**config.mk**
```make
export PLATFORM = ihp-sg13g2
export DESIGN_NAME = button_counter
export DESIGN_NICKNAME = d
export VERILOG_FILES = /design/src/rtl/button_counter.sv
export SDC_FILE = /design/constraint.sdc
export NUM_CORES = 1
export LEC_CHECK = 0
export BUFFER_PORTS_ARGS = -buffer_cell sg13g2_buf_2
export CAP_MARGIN = 20
export CELL_PAD_IN_SITES_DETAIL_PLACEMENT = 1
export CELL_PAD_IN_SITES_GLOBAL_PLACEMENT = 1
export CORE_ASPECT_RATIO = 0.5
export CORE_UTILIZATION = 38
export DETAILED_ROUTE_END_ITERATION = 6
export PLACE_DENSITY_LB_ADDON = 0.1
export SYNTH_ARGS = -nofsm -noshare
export SYNTH_HDL_FRONTEND = slang
export SYNTH_SLANG_ARGS = --single-unit
```
**constraint.sdc**
```tcl
create_clock -name CLK_IN -period 1.05 [get_ports CLK_IN]
set_clock_uncertainty 0.05 [all_clocks]
set_input_delay 0.0525 -clock CLK_IN [delete_from_list [all_inputs] [get_ports CLK_IN]]
set_output_delay 0.0525 -clock CLK_IN [all_outputs]
set_load 0.03 [all_outputs]
```
**src/rtl/button_counter.sv**
```systemverilog
// Three-button up/down/clear counter: each raw button is synchronized and
// debounced, and accepted presses update an 8-bit count shown on LED.
module button_counter #(
    parameter int unsigned DEBOUNCE_CYCLES = 500000
) (
    input  logic       CLK_IN,
    input  logic       RST_N,
    input  logic       BTN_UP,
    input  logic       BTN_DOWN,
    input  logic       BTN_CLR,
    output logic [7:0] LED,
    output logic       PRESS_EVT
);

    localparam int unsigned NBTN    = 3;
    localparam int unsigned IDX_UP  = 0;
    localparam int unsigned IDX_DN  = 1;
    localparam int unsigned IDX_CLR = 2;
    localparam int unsigned CNT_W   = $clog2(DEBOUNCE_CYCLES);
    localparam logic [CNT_W-1:0] CNT_MAX = CNT_W'(DEBOUNCE_CYCLES - 1);

    logic [NBTN-1:0]  btn_raw;
    logic [NBTN-1:0]  sync_q1;
    logic [NBTN-1:0]  sync_q2;
    logic [NBTN-1:0]  stable;
    logic [NBTN-1:0]  stable_d;
    logic [NBTN-1:0]  press;
    logic [NBTN-1:0]  differ_c;
    logic [CNT_W-1:0] cnt [NBTN];

    assign btn_raw  = {BTN_CLR, BTN_DOWN, BTN_UP};
    assign differ_c = sync_q2 ^ stable;

    // Two-flop synchronizers for the asynchronous buttons
    always_ff @(posedge CLK_IN or negedge RST_N) begin
        if (!RST_N) begin
            sync_q1 <= '0;
            sync_q2 <= '0;
        end else begin
            sync_q1 <= btn_raw;
            sync_q2 <= sync_q1;
        end
    end

    // Debouncers: a differing level must persist DEBOUNCE_CYCLES samples to flip
    always_ff @(posedge CLK_IN or negedge RST_N) begin
        if (!RST_N) begin
            stable <= '0;
            for (int i = 0; i < int'(NBTN); i++) begin
                cnt[i] <= '0;
            end
        end else begin
            for (int i = 0; i < int'(NBTN); i++) begin
                if (!differ_c[i]) begin
                    cnt[i] <= '0;
                end else if (cnt[i] == CNT_MAX) begin
                    stable[i] <= ~stable[i];
                    cnt[i]    <= '0;
                end else begin
                    cnt[i] <= cnt[i] + CNT_W'(1);
                end
            end
        end
    end

    // Rising edge of the debounced level is a press; release is ignored
    always_ff @(posedge CLK_IN or negedge RST_N) begin
        if (!RST_N) begin
            stable_d <= '0;
            press    <= '0;
        end else begin
            stable_d <= stable;
            press    <= stable & ~stable_d;
        end
    end

    // Count update: clear wins, simultaneous up+down cancel
    always_ff @(posedge CLK_IN or negedge RST_N) begin
        if (!RST_N) begin
            LED       <= '0;
            PRESS_EVT <= 1'b0;
        end else begin
            PRESS_EVT <= 1'b0;
            if (press[IDX_CLR]) begin
                LED       <= '0;
                PRESS_EVT <= 1'b1;
            end else if (press[IDX_UP] != press[IDX_DN]) begin
                LED       <= press[IDX_UP] ? LED + 8'd1 : LED - 8'd1;
                PRESS_EVT <= 1'b1;
            end
        end
    end

endmodule

```
==> results of run 1 <==
==> timing repair <==
action | 4_1_cts | 5_1_grt
gates resized for setup | 27 | 52
hold endpoints to repair | 5 | 0
setup buffers | 15 | 12
hold buffers | 4 | 0
setup endpoints to repair | 34 | 50
pin swaps | 19 | 39
==> power by group through the flow <==
stage	Clock (W)	Sequential, W	Combinational (W)
2_1_floorplan	0	0.00427	0.0000419
3_3_place_gp	0	0.00426	0.000151
3_5_place_dp	0	0.00426	0.000160
4_1_cts	0.00344	0.00422	0.000177
5_1_grt	0.00355	0.00423	0.000200
6_report	0.00337	0.00423	0.000181
==> cell families after synthesis <==
| family | after synthesis |
|---|---|
| AOI/OAI and AO/OA | 19 |
| xor gates and xnor gates | 52 |
| buffers and inverters | 25 |
| DFF | 81 |
| muxes | 12 |
| and+or+nand+nor | 186 |
==> metal layers <==
layer | wire length, um | part of all wire | track usage | vias up
Metal1 | - | - | - | 1689
Metal2 | 7743 | 0.61 | 0.1604 | 1369
Metal3 | 4921 | 0.39 | 0.08416 | 21
Metal4 | 93 | 0.0073 | 0 | 0
Metal5 | 0 | 0 | 0 | -
==> cell type report <==
cell class,instances,area share
Timing Repair Buffer,154,0.1477
Clock buffer,17,0.07982
Inverter,13,0.007538
Clock inverter,15,0.008697
Multi-Input combinational cell,269,0.3303
Sequential cell,81,0.4260
==> sequential cells by signal (all words and copies together) (netlist names) <==
register   count
LED            8
sync_q2        3
cnt           57
press          3
sync_q1        3
stable         3
stable_d       3
PRESS_EVT      1
==> worst max-delay path, cell delays in order, from the launching register on <==
cell and delay [ns]:
dfrbpq_1 0.19, buf_1 0.09, nor4_1 0.19, and4_1 0.22, a21o_2 0.18, nor2_1 0.07
==> placed cells by master (no fill, tap or decap) <==
master and count:
and2_1 1, nor2b_2 4, nand2b_1 5, buf_16 17, nand3_1 16, nand2_1 19
inv_1 28, and4_2 1, nor2b_1 13, nor2_2 9, and4_1 5, nor3_1 8
nor4_1 4, mux2_1 12, a22oi_1 2, a21o_2 2, buf_4 5, nor3_2 4
a21oi_2 2, or3_1 5, a21oi_1 6, xnor2_1 38, xor2_1 14, dfrbpq_2 17
nand4_1 14, nand3b_1 1, and3_1 4, and2_2 1, buf_1 97, dlygate4sd3_1 4
nor2_1 53, dfrbpq_1 64, buf_2 42, or4_1 3, o21ai_1 7, nor4_2 15
nand2_2 1, buf_8 6
==> how the worst max path moves through the flow <==
stage | startpoint | to | slack, ns | cells after the start
4_1_cts | cnt[40] | cnt[55] | -0.05 | 5
5_1_grt | cnt[46] | cnt[55] | -0.12 | 5
3_3_place_gp | cnt[21] | cnt[32] | -0.07 | 5
2_1_floorplan | cnt[24] | cnt[36] | 0.005 | 5
3_5_place_dp | cnt[22] | cnt[31] | -0.09 | 5
6_report | cnt[43] | cnt[54] | -0.06 | 5
==> stage by stage <==
step | utilization | hold WS, ns
floorplan | - | 0.03473
global placement | 0.4370 | 0.09353
detailed placement | 0.4370 | 0.09479
CTS | 0.5012 | 0.1448
global route | 0.5187 | 0.1493
finish | 0.5187 | 0.1462
==> impl_metrics.toml, run 1 <==
[route]
routed_wirelength_um = 12760
dr.pass1.iters = 4
drtIter0Drc = 161
wire_per_inst_um = 23.24
drc = 0
num_vias = 3079
ant_nets = 0
vias_per_cell = 5.608

[floorplan]
die_w_um = 226.8
die_area_um2 = 29700
start_util = 0.3864
nWellTaps = 0
rows = 25
io_pins = 14
core_um2 = 18100
fp.dieH_um = 130.9

[place]
placedCellCount = 488
gp_congestion = 0.4409
pre_cts_slack_ns = -0.08857
port_buffers = 13
dp_hpwl_um = 8991
placed_area_um2 = 7909

[global_route]
antenna_found_initial = 0
gr-usage-all-layers = 0.05901
grt_pass1_vias = 3342
grt_max_degree = 17
grt_pass1_wl_um = 20660
grt.overflow.total = 0

[timing]
setup_viol = 23
final-max-slew-violation-count = 0
rsz0062_at_grt = "true"
drv_fanout = 1
period_needed_ns = 1.112
worst_pin_slew_ns = 0.2183
max_freq_mhz = 899.7
min_period_over_period = 1.059
setup_slack_ns = -0.06152
finalSetupTns_ns = -0.6034
finalHoldViolCount = 0
maxSlewHeadroom = 0.9129

[critical_path]
required_ns = 1.18
ff2ff_path_depth = 5
r2r_slack_ns = -0.06
critPathArrivalTime_ns = 1.24
cp-end-kind = "flop"
regToRegEndpoint = "cnt[54]"
cp-start-kind = "flop"
rr_startpoint = "cnt[43]"
crit_fanout = 7
path_class = "reg -> reg"

[run_status]
violations = "max-fanout violations, negative setup slack"
status = "complete, but fails checks"

[cts]
h-tree-depth = 4
cts_buffer_depth = 2
clock_sinks = 81
cts-root-buf = "buf_8"
insertion_delay_ns = 0.30
path_clk_slew_ns = 0.03
cts_buffers = 17
cts_tree = "done"

[finish]
final_area_um2 = 9388
regArea_um2 = 3999
drive_gt1_frac = 0.2295
nNetsFinal = 541
fillCellCount = 1165
syn_to_final_growth_pct = 34.25
final_cells = 549
multi_input_area_um2 = 3101
num_antenna_cells = 0

[yosys]
synth_comb_area_leader = "simple AND/OR/NAND/NOR gates"
synth_area_um2 = 6993
avgSynthCellArea_um2 = 18.65
synth_area_leaders = "dfrbpq_1 57%, xnor2_1 7.9%, nor2_1 6.4%"
synth_compound_area_frac = 0.02620
synth_xor_area_frac = 0.1079
synth_top_area_cell = "dfrbpq_1"
yosys.area_share.simple = 0.2423
syn-num-nets = 380
synth_top_flop_cell = "dfrbpq_1"
netlist_instances = 375
synthDistinctLibCells = 27
muxShareOfSynthArea = 0.03114
ys_seq_area_frac = 0.5675
yosysTopAreaCellShare = 0.5675
ys_warn_count = 1
synth_seq_cells = 81
synth.most_common_cell = "dfrbpq_1"
synth_commonest_cells = "81 x dfrbpq_1, 62 x nor2_1, 38 x xnor2_1"

[min_path]
hold_start = "sync_q1[2]"
min_path_type = "reg -> reg"
hold_end = "sync_q2[2]"
whs_path_depth = 0

[pwr]
internal_power_w = 0.006610
p_sw_w = 0.001172
p_comb_frac = 0.023
pwr-share-seq = 0.543
p_clk_frac = 0.434
power_w = 0.007783
power_density_nw_per_um2 = 829.1
p_leak_nw = 553.2
ir_worst_vdd_uv = 11060
switching_share = 0.1506

[job]
cap_violations = 0
(Power assumes the default switching activity.)
==> run 2, diff against run 1 <==
--- a/config.mk
+++ b/config.mk
@@ -12,6 +12,7 @@
 export CORE_ASPECT_RATIO = 0.5
 export CORE_UTILIZATION = 38
 export DETAILED_ROUTE_END_ITERATION = 6
+export MAX_ROUTING_LAYER = Metal4
 export PLACE_DENSITY_LB_ADDON = 0.1
 export SYNTH_ARGS = -nofsm -noshare
 export SYNTH_HDL_FRONTEND = slang
==> run 2 against run 1 <==
Net effect:
- the flow still finishes with violations (max-fanout violations, negative setup slack)
- count of clock-buffer cells in the layout stayed put
- combinational power about the same
- clock power about the same
- non-clock buffer count up 1
- register-to-register slack about the same
- sequential cell count stayed put
- sequential power about the same
- critical path type unchanged
- largest cell class unchanged
- largest power group unchanged
- highest routed layer unchanged
==> impl_metrics.toml, run 2 (same netlist as run 1, synthesis figures left out) <==
[finish]
final_util = 0.5168
top_register = "cnt"
fillCellCount = 1173
nNetsFinal = 542
regArea_um2 = 4001
final_common_cell = "buf_1"
layout_common_cells = "100 x buf_1, 63 x dfrbpq_1, 54 x nor2_1"
syn_to_final_growth_pct = 33.76
top_regs = "cnt x57, LED x8"
drive_gt1_frac = 0.2255
num_antenna_cells = 0
largest_reg_flops = 57
final_cells = 550
multi_input_area_um2 = 3097

[timing]
max_freq_mhz = 906.9
finalHoldViolCount = 0
min_period_over_period = 1.050
setup_viol = 22
period_needed_ns = 1.103
worst_pin_slew_ns = 0.2186
rsz0062_at_grt = "true"
drv_fanout = 1
setup_slack_ns = -0.05266
final-max-slew-violation-count = 0
maxSlewHeadroom = 0.9128

[global_route]
antenna_found_initial = 0
grt_pass1_wl_um = 20710
grt_max_degree = 17
top_usage_layer = "Metal2"
grt.overflow.total = 0
grt_pass1_vias = 3361
use_metal3 = 0.08427
gr-usage-all-layers = 0.08165
use_metal4 = 0
use_metal2 = 0.1599

[pwr]
switching_share = 0.1497
p_comb_frac = 0.024
ir_worst_vdd_uv = 11060
p_leak_nw = 553.4
power_density_nw_per_um2 = 831.3
power_w = 0.007775
p_clk_frac = 0.433
pwr-share-seq = 0.544
p_sw_w = 0.001164
internal_power_w = 0.006611

[critical_path]
critPathArrivalTime_ns = 1.21
cp-end-kind = "flop"
regToRegEndpoint = "cnt[36]"
r2r_slack_ns = -0.05
rr_startpoint = "cnt[29]"
required_ns = 1.16
cp-start-kind = "flop"
crit_fanout = 5
ff2ff_path_depth = 5
path_class = "reg -> reg"

[route]
ant_nets = 0
dr.pass1.iters = 5
vias_per_cell = 5.613
routed_wirelength_um = 12770
drc = 0
num_vias = 3087
drtIter0Drc = 195
wire_per_inst_um = 23.22

[floorplan]
core_um2 = 18100
die_area_um2 = 29700
die_w_um = 226.8
rows = 25
fp.dieH_um = 130.9
start_util = 0.3864
nWellTaps = 0
io_pins = 14

[run_status]
status = "complete, but fails checks"
violations = "max-fanout violations, negative setup slack"

[min_path]
min_path_type = "reg -> reg"
hold_end = "sync_q2[2]"
hold_start = "sync_q1[2]"
whs_path_depth = 0

[cts]
h-tree-depth = 4
cts_buffers = 17
cts_buffer_depth = 2
path_clk_slew_ns = 0.03
cts_tree = "done"
clock_sinks = 81
cts-root-buf = "buf_8"
insertion_delay_ns = 0.29

[place]
port_buffers = 13
placedCellCount = 488
dp_hpwl_um = 8991
gp_congestion = 0.5396

[job]
cap_violations = 0
run 2: layout make-up:
class,instances,share of cell area
sequential,81,0.4277
multi-input combinational,269,0.3311
clock buffer,17,0.08012
timing repair buffer,155,0.1447
clock inverter,15,0.008729
inverter,13,0.007565
run 2: worst max path at each step:
| stage | endpoint | cells after the start | slack, ns | from |
|---|---|---|---|---|
| after detailed placement | cnt[31] | 5 | -0.09 | cnt[22] |
| final | cnt[36] | 5 | -0.05 | cnt[29] |
| after global routing | cnt[55] | 5 | -0.12 | cnt[46] |
| after floorplan | cnt[36] | 5 | 0.005 | cnt[24] |
| after CTS | cnt[55] | 5 | -0.05 | cnt[40] |
| after global placement | cnt[32] | 5 | -0.07 | cnt[21] |
run 2: power groups by stage:
stage | Clock [W] | Sequential, W | Combinational, W
floorplan | 0 | 0.00427 | 0.0000419
global placement | 0 | 0.00426 | 0.000151
finish | 0.00336 | 0.00423 | 0.000183
detailed placement | 0 | 0.00426 | 0.000160
global route | 0.00356 | 0.00423 | 0.000202
CTS | 0.00344 | 0.00422 | 0.000177
run 2: worst max-delay path, stage by stage, from the launching register on:
cell and delay, ns:
dfrbpq_1 0.18, nand4_1 0.13, buf_2 0.11, or4_1 0.25, or3_1 0.16, a21oi_1 0.09
run 2: timing repair:
| item | in CTS | in global routing |
|---|---|---|
| hold buffers | 4 | 0 |
| pin swaps | 19 | 28 |
| setup endpoints to repair | 34 | 51 |
| setup buffers | 15 | 13 |
| endpoints found under the hold margin | 5 | 0 |
| gates resized for setup | 27 | 48 |
| cloned | 0 | 0 |
run 2: layer usage:
| layer | part of all wire | up-vias | wire [um] |
|---|---|---|---|
| Metal4 | 0.016 | 0 | 207 |
| Metal3 | 0.38 | 39 | 4913 |
| Metal1 | - | 1687 | - |
| Metal2 | 0.60 | 1361 | 7651 |
| Metal5 | 0 | - | 0 |
run 2: metrics by stage:
step | hold slack, ns | TNS [ns] | setup slack (ns) | instance area, um^2
after global placement | 0.09353 | -0.6902 | -0.06729 | 7909
final | 0.1452 | -0.6106 | -0.05266 | 9353
after detailed placement | 0.09479 | -1.139 | -0.08857 | 7909
after floorplan | 0.03473 | 0 | 0.004682 | 6993
after global routing | 0.1493 | -2.695 | -0.1152 | 9353
after CTS | 0.1448 | -0.3380 | -0.05201 | 9070
==> run 3, diff against run 2 <==
--- a/config.mk
+++ b/config.mk
@@ -14,6 +14,8 @@
 export DETAILED_ROUTE_END_ITERATION = 6
 export MAX_ROUTING_LAYER = Metal4
 export PLACE_DENSITY_LB_ADDON = 0.1
+export REMOVE_ABC_BUFFERS = 1
+export SKIP_CTS_REPAIR_TIMING = 1
 export SYNTH_ARGS = -nofsm -noshare
 export SYNTH_HDL_FRONTEND = slang
 export SYNTH_SLANG_ARGS = --single-unit
==> run 3 against run 2 <==
Net effect:
- the run still ends with max-fanout violations, negative setup slack unresolved
- sequential cell count did not move
- count of clock-buffer cells in the layout did not move
- non-clock buffer count rose by 6
- via count rose by 2.1%
- fmax fell by 2.8%
- largest cell class unchanged
==> impl_metrics.toml, run 3 (same netlist as run 1, synthesis figures left out) <==
[route]
dr.pass1.iters = 4
vias_per_cell = 5.671
drtIter0Drc = 158
ant_nets = 0
wire_per_inst_um = 23.33
num_vias = 3153
routed_wirelength_um = 12970
drc = 0

[global_route]
antenna_found_initial = 0
grt_pass1_wl_um = 20530
grt_pass1_vias = 3376
gr-usage-all-layers = 0.08098
grt.overflow.total = 0
grt_max_degree = 17

[critical_path]
cp-start-kind = "flop"
cp-end-kind = "flop"
rr_startpoint = "cnt[48]"
regToRegEndpoint = "cnt[56]"
critPathArrivalTime_ns = 1.25
crit_fanout = 4
r2r_slack_ns = -0.08
startpoint = "cnt[48]"
ff2ff_path_depth = 6
required_ns = 1.17
path_class = "reg -> reg"

[floorplan]
die_area_um2 = 29700
rows = 25
die_w_um = 226.8
nWellTaps = 0
fp.dieH_um = 130.9
start_util = 0.3864
core_um2 = 18100
io_pins = 14

[cts]
h-tree-depth = 4
cts_buffers = 17
insertion_delay_ns = 0.30
path_clk_slew_ns = 0.03
clock_sinks = 81
cts-root-buf = "buf_8"
cts_buffer_depth = 2
cts_tree = "done"

[finish]
final_common_cell = "buf_1"
layout_common_cells = "101 x buf_1, 74 x dfrbpq_1, 52 x nor2_1"
top_regs = "cnt x57, LED x8"
top_register = "cnt"
largest_reg_flops = 57
syn_to_final_growth_pct = 34.28
final_cells = 556
num_antenna_cells = 0
nNetsFinal = 548
drive_gt1_frac = 0.2086

[timing]
rsz0062_at_grt = "true"
setup_slack_ns = -0.08458
finalHoldViolCount = 0
setup_viol = 16
maxSlewHeadroom = 0.9028
max_freq_mhz = 881.4
worst_pin_slew_ns = 0.2437
final-max-slew-violation-count = 0
drv_fanout = 1
min_period_over_period = 1.081
period_needed_ns = 1.135
finalSetupTns_ns = -0.7635

[job]
cap_violations = 0

[pwr]
ir_worst_vdd_uv = 9273
power_density_nw_per_um2 = 830.6
p_clk_frac = 0.434
p_leak_nw = 548.5
pwr-share-seq = 0.542
internal_power_w = 0.006616
switching_share = 0.1515
p_sw_w = 0.001182
p_comb_frac = 0.024

[place]
gp_congestion = 0.5369
port_buffers = 13
placedCellCount = 493
dp_hpwl_um = 9006

[run_status]
violations = "max-fanout violations, negative setup slack"
status = "complete, but fails checks"

[min_path]
min_path_type = "reg -> reg"
whs_path_depth = 0
hold_start = "sync_q1[1]"
hold_end = "sync_q2[1]"
## run 3: changes by cell type in the layout (fill, tap and decap cells not counted), moves of 3 or more
cell and change:
nor4_2 -3, dfrbpq_2 -11, nor4_1 +3, dfrbpq_1 +11, buf_4 +5
## run 3: critical path: stages (launching register included)
cell and delay [ns]:
dfrbpq_1 0.18, nand4_1 0.12, buf_4 0.11, or4_1 0.24
buf_1 0.10, or3_1 0.13, a21oi_1 0.08
## run 3: stage by stage
stage / power, W / worst slack, ns / hold WS (ns) / utilization / area, um^2
after floorplan: 0.004307 / -0.1656 / 0.03473 / - / 6889
after global placement: 0.004406 / -0.05915 / 0.09387 / 0.4390 / 7945
after detailed placement: 0.004417 / -0.1077 / 0.09400 / 0.4390 / 7945
after CTS: 0.007841 / -0.1301 / -0.2207 / 0.4849 / 8776
after global routing: 0.008029 / -0.1563 / 0.1445 / 0.5188 / 9390
final: 0.007798 / -0.08458 / 0.1440 / 0.5188 / 9390
## run 3: power groups by stage
stage	combinational, W	clock, W	sequential (W)
detailed placement	0.000158	0	0.00426
floorplan	0.0000385	0	0.00427
CTS	0.000161	0.00346	0.00422
finish	0.000186	0.00338	0.00423
global placement	0.000149	0	0.00426
global route	0.000208	0.00359	0.00423
## run 3: layout make-up
class	count	area, um^2
clock buffers	17	749.3
clock inverters	15	81.65
fillers	1187	8709
inverters	13	70.76
multi-input cells	269	3074
flip-flops and latches	81	3981
repair buffers	161	1433
## run 3: worst max path at each step
stage                         end  slack (ns)  cells past startpoint
after floorplan           cnt[17]       -0.17                      4
after global placement    cnt[35]       -0.06                      5
after detailed placement  cnt[24]       -0.11                      5
after CTS                 cnt[24]       -0.13                      5
after global routing      cnt[56]       -0.16                      6
final                     cnt[56]       -0.08                      6
## run 3: routing by layer
metal	GRT usage	vias up	wire, um
Metal2	0.1524	1422	7653
Metal5	-	-	0
Metal1	-	1698	-
Metal4	0	0	200
Metal3	0.08842	33	5117
